`src/rtl/mem_arbiter.sv`:
```
// Round-robin arbiter that sequences two requesters onto a single RAM port.
// Define MEM_ARB_TIMEOUT_EN to bound read waits to TIMEOUT cycles (err reported with ack).
module mem_arbiter #(
  parameter int ADDR_W  = 4,
  parameter int DATA_W  = 16,
  parameter int TIMEOUT = 15
) (
  input  logic              clk,
  input  logic              rst_n,
  input  logic              p0_req,
  input  logic              p0_we,
  input  logic [ADDR_W-1:0] p0_addr,
  input  logic [DATA_W-1:0] p0_wdata,
  output logic              p0_ack,
  output logic [DATA_W-1:0] p0_rdata,
  output logic              p0_err,
  input  logic              p1_req,
  input  logic              p1_we,
  input  logic              p1_clr,
  input  logic [ADDR_W-1:0] p1_addr,
  input  logic [DATA_W-1:0] p1_wdata,
  output logic              p1_ack,
  output logic [DATA_W-1:0] p1_rdata,
  output logic              p1_err,
  output logic              mem_rw,
  output logic              mem_clr,
  output logic [ADDR_W-1:0] mem_address,
  output logic [DATA_W-1:0] mem_data_in,
  input  logic [DATA_W-1:0] mem_data_out,
  input  logic              mem_out_valid
);
  typedef enum logic [1:0] {IDLE, WRITE, READ_WAIT, CLEAR} state_t;

  state_t state, state_nxt;
  logic   last_gnt;
  logic   req0_m, req1_m, any_req, sel, sel_we;
  logic   rd_ok, timed_out, done;
  logic   mem_rw_d, mem_clr_d, p0_ack_d, p1_ack_d, p0_err_d, p1_err_d;

  always_ff @(posedge clk or negedge rst_n) begin
    if (!rst_n) state <= IDLE;
    else        state <= state_nxt;
  end

  // A port is not eligible in its own ack cycle, which gives the other port a turn.
  always_comb begin
    req0_m    = p0_req & ~p0_ack;
    req1_m    = p1_req & ~p1_ack;
    any_req   = req0_m | req1_m;
    sel       = (req0_m & req1_m) ? ~last_gnt : req1_m;
    sel_we    = sel ? p1_we : p0_we;
    rd_ok     = mem_out_valid | timed_out;
    state_nxt = state;
    case (state)
      IDLE: begin
        if (any_req) begin
          if (sel && p1_clr) state_nxt = CLEAR;
          else if (sel_we)   state_nxt = WRITE;
          else               state_nxt = READ_WAIT;
        end
      end
      WRITE, CLEAR: state_nxt = IDLE;
      READ_WAIT:    if (rd_ok) state_nxt = IDLE;
      default:      state_nxt = IDLE;
    endcase
  end

  // last_gnt doubles as the owner of the in-flight transaction.
  always_comb begin
    done      = (state != IDLE) && (state_nxt == IDLE);
    mem_rw_d  = (state_nxt == WRITE);
    mem_clr_d = (state_nxt == CLEAR);
    p0_ack_d  = done & ~last_gnt;
    p1_ack_d  = done & last_gnt;
    p0_err_d  = p0_ack_d & timed_out;
    p1_err_d  = p1_ack_d & timed_out;
  end

  always_ff @(posedge clk or negedge rst_n) begin
    if (!rst_n) begin
      last_gnt    <= 1'b1;
      mem_rw      <= 1'b0;
      mem_clr     <= 1'b0;
      mem_address <= '0;
      mem_data_in <= '0;
      p0_ack      <= 1'b0;
      p1_ack      <= 1'b0;
      p0_err      <= 1'b0;
      p1_err      <= 1'b0;
      p0_rdata    <= '0;
      p1_rdata    <= '0;
    end else begin
      mem_rw  <= mem_rw_d;
      mem_clr <= mem_clr_d;
      p0_ack  <= p0_ack_d;
      p1_ack  <= p1_ack_d;
      p0_err  <= p0_err_d;
      p1_err  <= p1_err_d;
      if (state == IDLE && any_req) begin
        last_gnt    <= sel;
        mem_address <= sel ? p1_addr : p0_addr;
        mem_data_in <= sel ? p1_wdata : p0_wdata;
      end
      if (state == READ_WAIT && rd_ok) begin
        if (last_gnt) p1_rdata <= mem_out_valid ? mem_data_out : '0;
        else          p0_rdata <= mem_out_valid ? mem_data_out : '0;
      end
    end
  end

`ifdef MEM_ARB_TIMEOUT_EN
  localparam int CNT_W = ($clog2(TIMEOUT + 1) < 4) ? 4 : $clog2(TIMEOUT + 1);
  logic [CNT_W-1:0] rd_cnt;

  // Counts completed wait cycles; zero on the first READ_WAIT cycle.
  always_ff @(posedge clk or negedge rst_n) begin
    if (!rst_n)                  rd_cnt <= '0;
    else if (state != READ_WAIT) rd_cnt <= '0;
    else                         rd_cnt <= rd_cnt + 1'b1;
  end

  assign timed_out = (state == READ_WAIT) && !mem_out_valid &&
                     (rd_cnt == CNT_W'(TIMEOUT - 1));
`else
  logic unused_timeout;
  assign unused_timeout = (TIMEOUT != 0);
  assign timed_out      = 1'b0;
`endif
endmodule

```
`config.mk`:
```
export PLATFORM = ihp-sg13g2
export DESIGN_NAME = mem_arbiter
export DESIGN_NICKNAME = d
export VERILOG_FILES = /design/src/rtl/mem_arbiter.sv
export SDC_FILE = /design/constraint.sdc
export NUM_CORES = 1
export LEC_CHECK = 0
export CAP_MARGIN = 15
export CORE_MARGIN = 30
export CORE_UTILIZATION = 55
export CTS_BUF_LIST = sg13g2_buf_4 sg13g2_buf_8
export CTS_CLUSTER_SIZE = 4
export DETAILED_ROUTE_END_ITERATION = 12
export DONT_BUFFER_PORTS = 1
export PLACE_DENSITY = 0.74
export SYNTH_ARGS = -nofsm -noshare
export SYNTH_HDL_FRONTEND = slang
export SYNTH_SLANG_ARGS = --single-unit
```
`constraint.sdc`:
```
create_clock -name clk -period 1.3 [get_ports clk]
set_input_delay 0.325 -clock clk [delete_from_list [all_inputs] [get_ports clk]]
set_output_delay 0.325 -clock clk [all_outputs]
set_load 0.02 [all_outputs]
```
==> flow_metrics.tcl, run 1 <==
set metrics [dict create \
    syn_to_final_growth_pct 4.97 \
    drv_fanout 1 \
    power.share.combinational_pct 16.6 \
    ir_drop_v 0.0109 \
    fp.dieW_um 153 \
    synth_top_area_share_pct 60.4 \
    grtUsageTotal_pct 5.93 \
    slew-limit-headroom_pct 92.4 \
    hold_viol 0 \
    htree_levels 4 \
    taps 0 \
    die_area_um2 23500 \
    grt_pass1_wl_um 14300 \
    final_area_um2 5020 \
    synth_seq_area_share_pct 60.4 \
    status "complete, but fails checks" \
    clk_path_buf_depth 2 \
    clock_sinks 59 \
    dr_total_vias 1517 \
    cp_max_fo 7 \
    cts_tree "done" \
    grt_overflow_total 0 \
    synth.most_common_cell "dfrbpq_1" \
    worst-slew-pin-transition_ns 0.191 \
    worst-setup-path-type "register to register" \
    start_util_pct 57.0 \
    wl_per_cell_um 41.7 \
    seqPwrFrac_pct 63.6 \
    synth.distinct_cells 23 \
    setup_viol 0 \
    leakagePower_nw 249 \
    crit_buf_inv 2 \
    arrival_ns 1.24 \
    clkPwrFrac_pct 19.8 \
    switching_share_pct 26.9 \
    root_buffer "buf_4" \
    rsz0062_at_grt "no" \
    tns_ns 0 \
    synth_ff_type "dfrbpq_1" \
    hold_ws_ns 0.0945 \
    hold_class "input pin to register" \
    cts_made_buffers 17 \
    drive_gt1_share_pct 17.8 \
    path_clk_slew_ns 0.03 \
    fp-row-count 24 \
    antenna_found_initial 0 \
    diodes 0 \
    vias_per_cell 6.29 \
    dp_hpwl_um 8280 \
    drc 0 \
    layout.nets 302 \
    yosys_warnings 1 \
    synth_cells 214 \
    drtPass1Iterations 4 \
    multi_input_area_um2 1410 \
    worst_setup_path_end_kind "register" \
    p_int_w 0.00526 \
    cap_viol_max_count 0 \
    die_y_um 153 \
    placed_area_um2 4600 \
    gp_congestion 0.587 \
    portBuffers 0 \
    failed_checks "max-fanout violations" \
    ioPinCount 122 \
    worstSkewPairLatency_ns 0.33 \
    synth_seq_cells 59 \
    slowest_stage "dfrbpq_1" \
    grt_pass1_vias 1653 \
    netlist_area_um2 4790 \
    path_cells "nor2b_2 -> o21ai_1 -> buf_2 -> buf_1 -> a21oi_1 -> a22oi_1" \
    start_kind "register" \
    avgSynthCellArea_um2 22.4 \
    fmax_ghz 0.954 \
    postCtsHoldBufs 0 \
    core-area_um2 8400 \
    power.density_nw_per_um2 1430 \
    synthTopCellsByArea "dfrbpq_1 60%, mux2_1 9.9%, a21oi_1 4.7%" \
    fin_crit_ns 1.05 \
    ys_top_cells_by_count "59 x dfrbpq_1, 26 x mux2_1, 25 x a21oi_1, 21 x inv_1, 20 x a22oi_1" \
    slowest_delay_ns 0.25 \
    cts_setup_buffers 0 \
    ant_nets 0 \
    cts_resized 0 \
    num-fill-cells 399 \
    regArea_um2 2890 \
    utilization_pct 59.8 \
    grt_max_degree 60 \
    power.switching_w 0.00194 \
    routed_wl_um 10100 \
    cp.required_ns 1.49 \
    crit_family "compound AO/OA/AOI/OAI gates" \
    skew_ns 0.00769 \
    slew_violations 0 \
    yosys.area.top_type "dfrbpq_1" \
    drt_iter0_drc 68 \
    finalCritPeriodShare_pct 80.6 \
]
metrics by stage:
stage / power (W) / instances / setup WS (ns)
floorplan: 0.00558 / 215 / 0.342
global placement: 0.00578 / 219 / 0.182
detailed placement: 0.00584 / 219 / 0.141
CTS: 0.00729 / 241 / 0.244
global route: 0.00757 / 241 / 0.159
finish: 0.00720 / 241 / 0.252
area by class of cell:
type | count | share of cell area [%]
repair buffers | 20 | 3.47
flip-flops and latches | 59 | 57.5
inverters | 21 | 2.28
clock inverters | 5 | 0.542
tie cells | 2 | 0.289
multi-input cells | 117 | 28.1
clock buffers | 17 | 7.80
kinds of logic (layout without fill, tap and decap cells):
family          count (synthesis)  count (layout)  share of synthesized area (%)
flops                          59              59                           60.4
other cells                     1               2                          0.152
compound gates                 50              50                           10.5
simple gates                   35              35                           6.63
buf+inv                        37              63                           9.97
mux                            32              32                           12.4
power groups by stage:
stage	clock [W]	sequential, W	combinational, W
2_1_floorplan	0	0.00439	0.00119
3_3_place_gp	0	0.00465	0.00114
3_5_place_dp	0	0.00465	0.00120
4_1_cts	0.00146	0.00464	0.00119
5_1_grt	0.00153	0.00470	0.00133
6_report	0.00143	0.00458	0.00119
cell usage in the layout (no fill, tap or decap), drive strengths merged, types with 4 or more instances in the layout:
master | netlist | layout
dfrbpq | 59 | 59
buf | 16 | 37
mux2 | 32 | 32
inv | 21 | 26
a21oi | 26 | 26
nand2 | 22 | 22
a22oi | 20 | 20
nor2b | 5 | 5
nor2 | 4 | 4
worst register-to-register path: stages, from the launching register on:
cell	delay, ns
dfrbpq_1	0.25
nor2b_2	0.07
o21ai_1	0.16
buf_2	0.15
buf_1	0.15
a21oi_1	0.06
a22oi_1	0.08
registers in the layout (all words and copies together) (netlist names):
register	flops
last_gnt	1
mem_address	4
mem_clr	1
mem_data_in	16
mem_rw	1
p0_ack	1
p0_rdata	16
p1_ack	1
p1_rdata	16
state	2
final timing paths:
kind | cells after the start | slack, ns | end | startpoint
setup / recovery | 6 | 0.25 | mem_data_in[8] | p0_ack
hold / removal | 2 | 0.09 | mem_data_in[0] | p0_wdata[0]
setup reg to reg | 6 | 0.25 | mem_data_in[8] | p0_ack
hold reg to reg | 1 | 0.27 | p1_ack | last_gnt
max in group asynchronous | 0 | 1.16 | mem_clr | rst_n
min in group asynchronous | 0 | 0.10 | mem_data_in[0] | rst_n
per-layer routing:
layer   wire (µm)  vias up  track usage (%)  share of wire [%]
Metal1          -      824                -                  -
Metal2       4700      685             12.4                 47
Metal3       5320        8             11.3                 53
Metal4         27        0                0               0.27
Metal5          0        -                0                  0
No activity file was read; power rests on OpenSTA's default activity.
==> run 2: changes to the inputs <==
==> constraint.sdc (replaced) <==
create_clock -name clk -period 0.98 [get_ports clk]
set_input_delay 0.245 -clock clk [delete_from_list [all_inputs] [get_ports clk]]
set_output_delay 0.245 -clock clk [all_outputs]
set_load 0.02 [all_outputs]
==> flow_metrics.tcl, run 2 (synthesis results as in run 1) <==
set metrics [dict create \
    worst-slew-pin-transition_ns 0.184 \
    cp_max_fo 8 \
    timing.final.ws_setup_ns 0.0688 \
    path_clk_slew_ns 0.03 \
    core-area_um2 8400 \
    worst-setup-path-type "register to register" \
    ir_drop_v 0.0109 \
    hold_ws_ns 0.0177 \
    arrival_ns 1.11 \
    cts_made_buffers 17 \
    fin_crit_ns 0.911 \
    final_common_cell "dfrbpq_1" \
    setup_viol 0 \
    fp-row-count 24 \
    start_util_pct 57.0 \
    drtPass1Iterations 4 \
    drv_fanout 1 \
    die_area_um2 23500 \
    wl_per_cell_um 40.0 \
    clk_path_buf_depth 2 \
    tns_ns 0 \
    reg_top3 "mem_data_in (16), p0_rdata (16), p1_rdata (16)" \
    antenna_found_initial 0 \
    rsz0062_at_grt "no" \
    grt_max_degree 60 \
    layout.nets 318 \
    path_cells "nor2b_2 -> and3_2 -> buf_8 -> mux2_1" \
    r2r_cells 4 \
    worstSkewPairLatency_ns 0.33 \
    worst_setup_path_end_kind "register" \
    r2r_end "p0_rdata[10]" \
    root_buffer "buf_4" \
    drc 0 \
    slowest_delay_ns 0.22 \
    final_cell_mix "59 x dfrbpq_1, 26 x inv_1, 26 x mux2_1" \
    dr_total_vias 1541 \
    cp.required_ns 1.18 \
    finalCritPeriodShare_pct 93.0 \
    ioPinCount 122 \
    grt_pass1_vias 1612 \
    htree_levels 4 \
    slew-limit-headroom_pct 92.7 \
    hold_viol 0 \
    ant_nets 0 \
    routed_wl_um 10300 \
    portBuffers 0 \
    grt_pass1_wl_um 14300 \
    utilization_pct 63.1 \
    dp_hpwl_um 8420 \
    clock_sinks 59 \
    slew_violations 0 \
    diodes 0 \
    drive_gt1_share_pct 20.6 \
    slowest_stage "and3_2" \
    cts_tree "done" \
    fp.dieW_um 153 \
    cap_viol_max_count 0 \
    failed_checks "max-fanout violations" \
    fmax_ghz 1.10 \
    grtUsageTotal_pct 5.96 \
    gp_congestion 0.595 \
    vias_per_cell 6.00 \
    r2r_setup_slack_ns 0.07 \
    hold_class "input pin to asynchronous set/reset pin" \
    die_y_um 153 \
    crit-reg2reg-launch "state[1]" \
    start_kind "register" \
    power_w 0.00979 \
    grt_overflow_total 0 \
    post-place-ws_ns -0.0753 \
    status "complete, but fails checks" \
    drt_iter0_drc 85 \
    taps 0 \
    power.density_nw_per_um2 1840 \
    syn_to_final_growth_pct 10.9 \
    skew_ns 0.00361 \
    leakagePower_nw 237 \
]
run 2: changes by cell type in the layout (fill, tap and decap cells not counted), moves of 2 or more:
cell	before	now
buf_4	1	4
dlygate4sd3_1	0	7
and3_1	2	0
buf_8	17	22
buf_1	12	14
and3_2	0	2
run 2: where the power goes:
group          total [W]  internal (W)  switching, W
combinational    0.00182       0.00104      0.000778
clock            0.00192       0.00124      0.000677
sequential       0.00605       0.00487       0.00117
total            0.00979       0.00716       0.00263
run 2: layout make-up:
type | count | area, µm²
Fill cell | 390 | 3100
Sequential cell | 59 | 2890
Multi-Input combinational cell | 117 | 1410
Timing Repair Buffer | 36 | 455
Clock buffer | 17 | 392
Inverter | 21 | 114
Clock inverter | 5 | 27.2
Tie cell | 2 | 14.5
run 2: through the flow:
step / instance area (µm²) / instances
2_1_floorplan: 4790 / 215
3_3_place_gp: 4750 / 226
3_5_place_dp: 4750 / 226
4_1_cts: 5170 / 248
5_1_grt: 5310 / 257
6_report: 5310 / 257
run 2: routing by layer:
layer	GRT usage [%]	wire [µm]
Metal2	13.1	4890
Metal3	11.0	5360
Metal4	0	30
Metal5	0	0
run 2: worst max-delay path: cells and delay by family, from the launching register on:
kind / cells / cell delay [ns]
buf+inv: 1 / 0.12
flops: 1 / 0.18
mux: 1 / 0.16
simple gates: 2 / 0.33
run 2: what timing repair did:
action	CTS	global route
setup endpoints to repair	1	37
hold buffers	0	7
setup buffers	0	2
hold endpoints to repair	0	7
pin swaps	0	1
gates resized for setup	1	4
run 2: worst max path at each step:
stage                     startpoint               to  slack, ns  depth (start not counted)
after floorplan               p0_req  mem_data_in[10]       0.10                          6
after global placement        p0_req  mem_data_in[15]      -0.03                          6
after detailed placement      p0_req  mem_data_in[15]      -0.08                          6
after CTS                   last_gnt   mem_data_in[7]       0.01                          5
after global routing        state[1]          mem_clr      0.009                          7
final                       state[1]     p0_rdata[10]       0.07                          4
==> run 3: changes to the inputs <==
==> constraint.sdc (replaced) <==
create_clock -name clk -period 1 [get_ports clk]
set_input_delay 0.25 -clock clk [delete_from_list [all_inputs] [get_ports clk]]
set_output_delay 0.25 -clock clk [all_outputs]
set_load 0.02 [all_outputs]
==> flow_metrics.tcl, run 3 (synthesis results as in run 1) <==
set metrics [dict create \
    root_buffer "buf_4" \
    final_area_um2 5170 \
    hold_viol 0 \
    seqPwrFrac_pct 62.3 \
    skew_ns 0.00344 \
    power.switching_w 0.00255 \
    timing.final.ws_setup_ns 0.0638 \
    drt_iter0_drc 92 \
    ir_drop_v 0.0115 \
    route.metal3.wl_um 5290 \
    worstSkewPairLatency_ns 0.33 \
    wl_metal2_um 4740 \
    slowest_delay_ns 0.20 \
    grt_overflow_total 0 \
    cts_tree "done" \
    p_int_w 0.00697 \
    cts_resized 0 \
    crit_buf_inv 1 \
    syn_to_final_growth_pct 8.00 \
    path_cells "nor2b_2 -> and3_2 -> buf_2 -> mux2_1" \
    start_util_pct 57.0 \
    vias_per_cell 6.20 \
    fmax_ghz 1.07 \
    crit-reg2reg-launch "state[1]" \
    power.share.combinational_pct 18.2 \
    placed_cells 228 \
    cp_max_fo 5 \
    start_kind "register" \
    fp.dieW_um 153 \
    die_area_um2 23500 \
    fin_cells 250 \
    worst-slew-pin-transition_ns 0.187 \
    switching_share_pct 26.8 \
    fin_crit_ns 0.936 \
    ant_nets 0 \
    hold_class "input pin to asynchronous set/reset pin" \
    fp-row-count 24 \
    slowest_stage "and3_2" \
    clock_sinks 59 \
    clk_path_buf_depth 2 \
    grt_pass1_vias 1677 \
    arrival_ns 1.14 \
    final_common_cell "dfrbpq_1" \
    cp.required_ns 1.21 \
    power.density_nw_per_um2 1840 \
    cts_setup_buffers 0 \
    utilization_pct 61.5 \
    die_y_um 153 \
    portBuffers 0 \
    reg_top3 "mem_data_in (16), p0_rdata (16), p1_rdata (16)" \
    layout.nets 311 \
    leakagePower_nw 243 \
    final_cell_mix "59 x dfrbpq_1, 26 x inv_1, 26 x mux2_1" \
    taps 0 \
    routed_wl_um 10100 \
    status "complete, but fails checks" \
    cap_viol_max_count 0 \
    dr_total_vias 1549 \
    cts_made_buffers 17 \
    wl_per_cell_um 40.4 \
    worst-setup-path-type "register to register" \
    placed_area_um2 4740 \
    htree_levels 4 \
    slew-limit-headroom_pct 92.5 \
    dp_hpwl_um 8320 \
    gp_congestion 0.581 \
    finalCritPeriodShare_pct 93.6 \
    grtUsageTotal_pct 5.97 \
    ioPinCount 122 \
    failed_checks "max-fanout violations" \
    crit_family "simple AND/OR/NAND/NOR gates" \
    drv_fanout 1 \
    slew_violations 0 \
    diodes 0 \
    drive_gt1_share_pct 22.0 \
    grt_pass1_wl_um 14200 \
    startpoint "state[1]" \
    core-area_um2 8400 \
    post-place-ws_ns -0.0447 \
    drc 0 \
    worst_setup_path_end_kind "register" \
    antenna_found_initial 0 \
    path_clk_slew_ns 0.03 \
    postCtsHoldBufs 0 \
    setup_viol 0 \
    route.metal4.wl_um 82 \
    grt_max_degree 60 \
    clkPwrFrac_pct 19.5 \
    drtPass1Iterations 4 \
]
-- run 3: cell count changes in the layout (fill, tap and decap cells not counted), sizes merged --
cell,change
dlygate4sd3,-7
-- run 3: layout make-up --
class                   instances  area, µm²
tie cells                       2       14.5
clock buffers                  17        392
repair buffers                 29        312
inverters                      21        114
flip-flops and latches         59       2890
multi-input cells             117       1420
clock inverters                 5       27.2
fillers                       390       3240
-- run 3: routing by layer --
layer	share of wire (%)	up-vias	global-route usage, %
Metal4	0.81	0	0
Metal5	0	-	0
Metal2	47	686	13.1
Metal1	-	848	-
Metal3	52	15	10.9
-- run 3: per-stage QoR --
| step | setup TNS [ns] | hold slack, ns | total power [W] |
|---|---|---|---|
| floorplan | 0 | 0.243 | 0.00725 |
| global placement | -0.00725 | 0.251 | 0.00766 |
| detailed placement | -0.296 | 0.253 | 0.00774 |
| CTS | 0 | 0.0111 | 0.00961 |
| global route | -0.00162 | 0.00214 | 0.0100 |
| finish | 0 | 0.0219 | 0.00952 |
-- run 3: final timing paths --
check	end	slack, ns	depth (start not counted)
worst min register to register	p1_ack	0.26	1
worst max-delay path	p1_rdata[14]	0.06	4
worst min-delay path	mem_data_in[2]	0.02	0
worst max register to register	p1_rdata[14]	0.06	4
max in group asynchronous	p0_rdata[2]	0.93	0
min in group clk	mem_data_in[3]	0.02	2
-- run 3: power groups by stage --
stage	Clock [W]	Combinational, W	Sequential (W)
after floorplan	0	0.00155	0.00570
after global placement	0	0.00165	0.00601
after detailed placement	0	0.00172	0.00602
after CTS	0.00190	0.00171	0.00600
after global routing	0.00199	0.00192	0.00609
final	0.00186	0.00173	0.00593
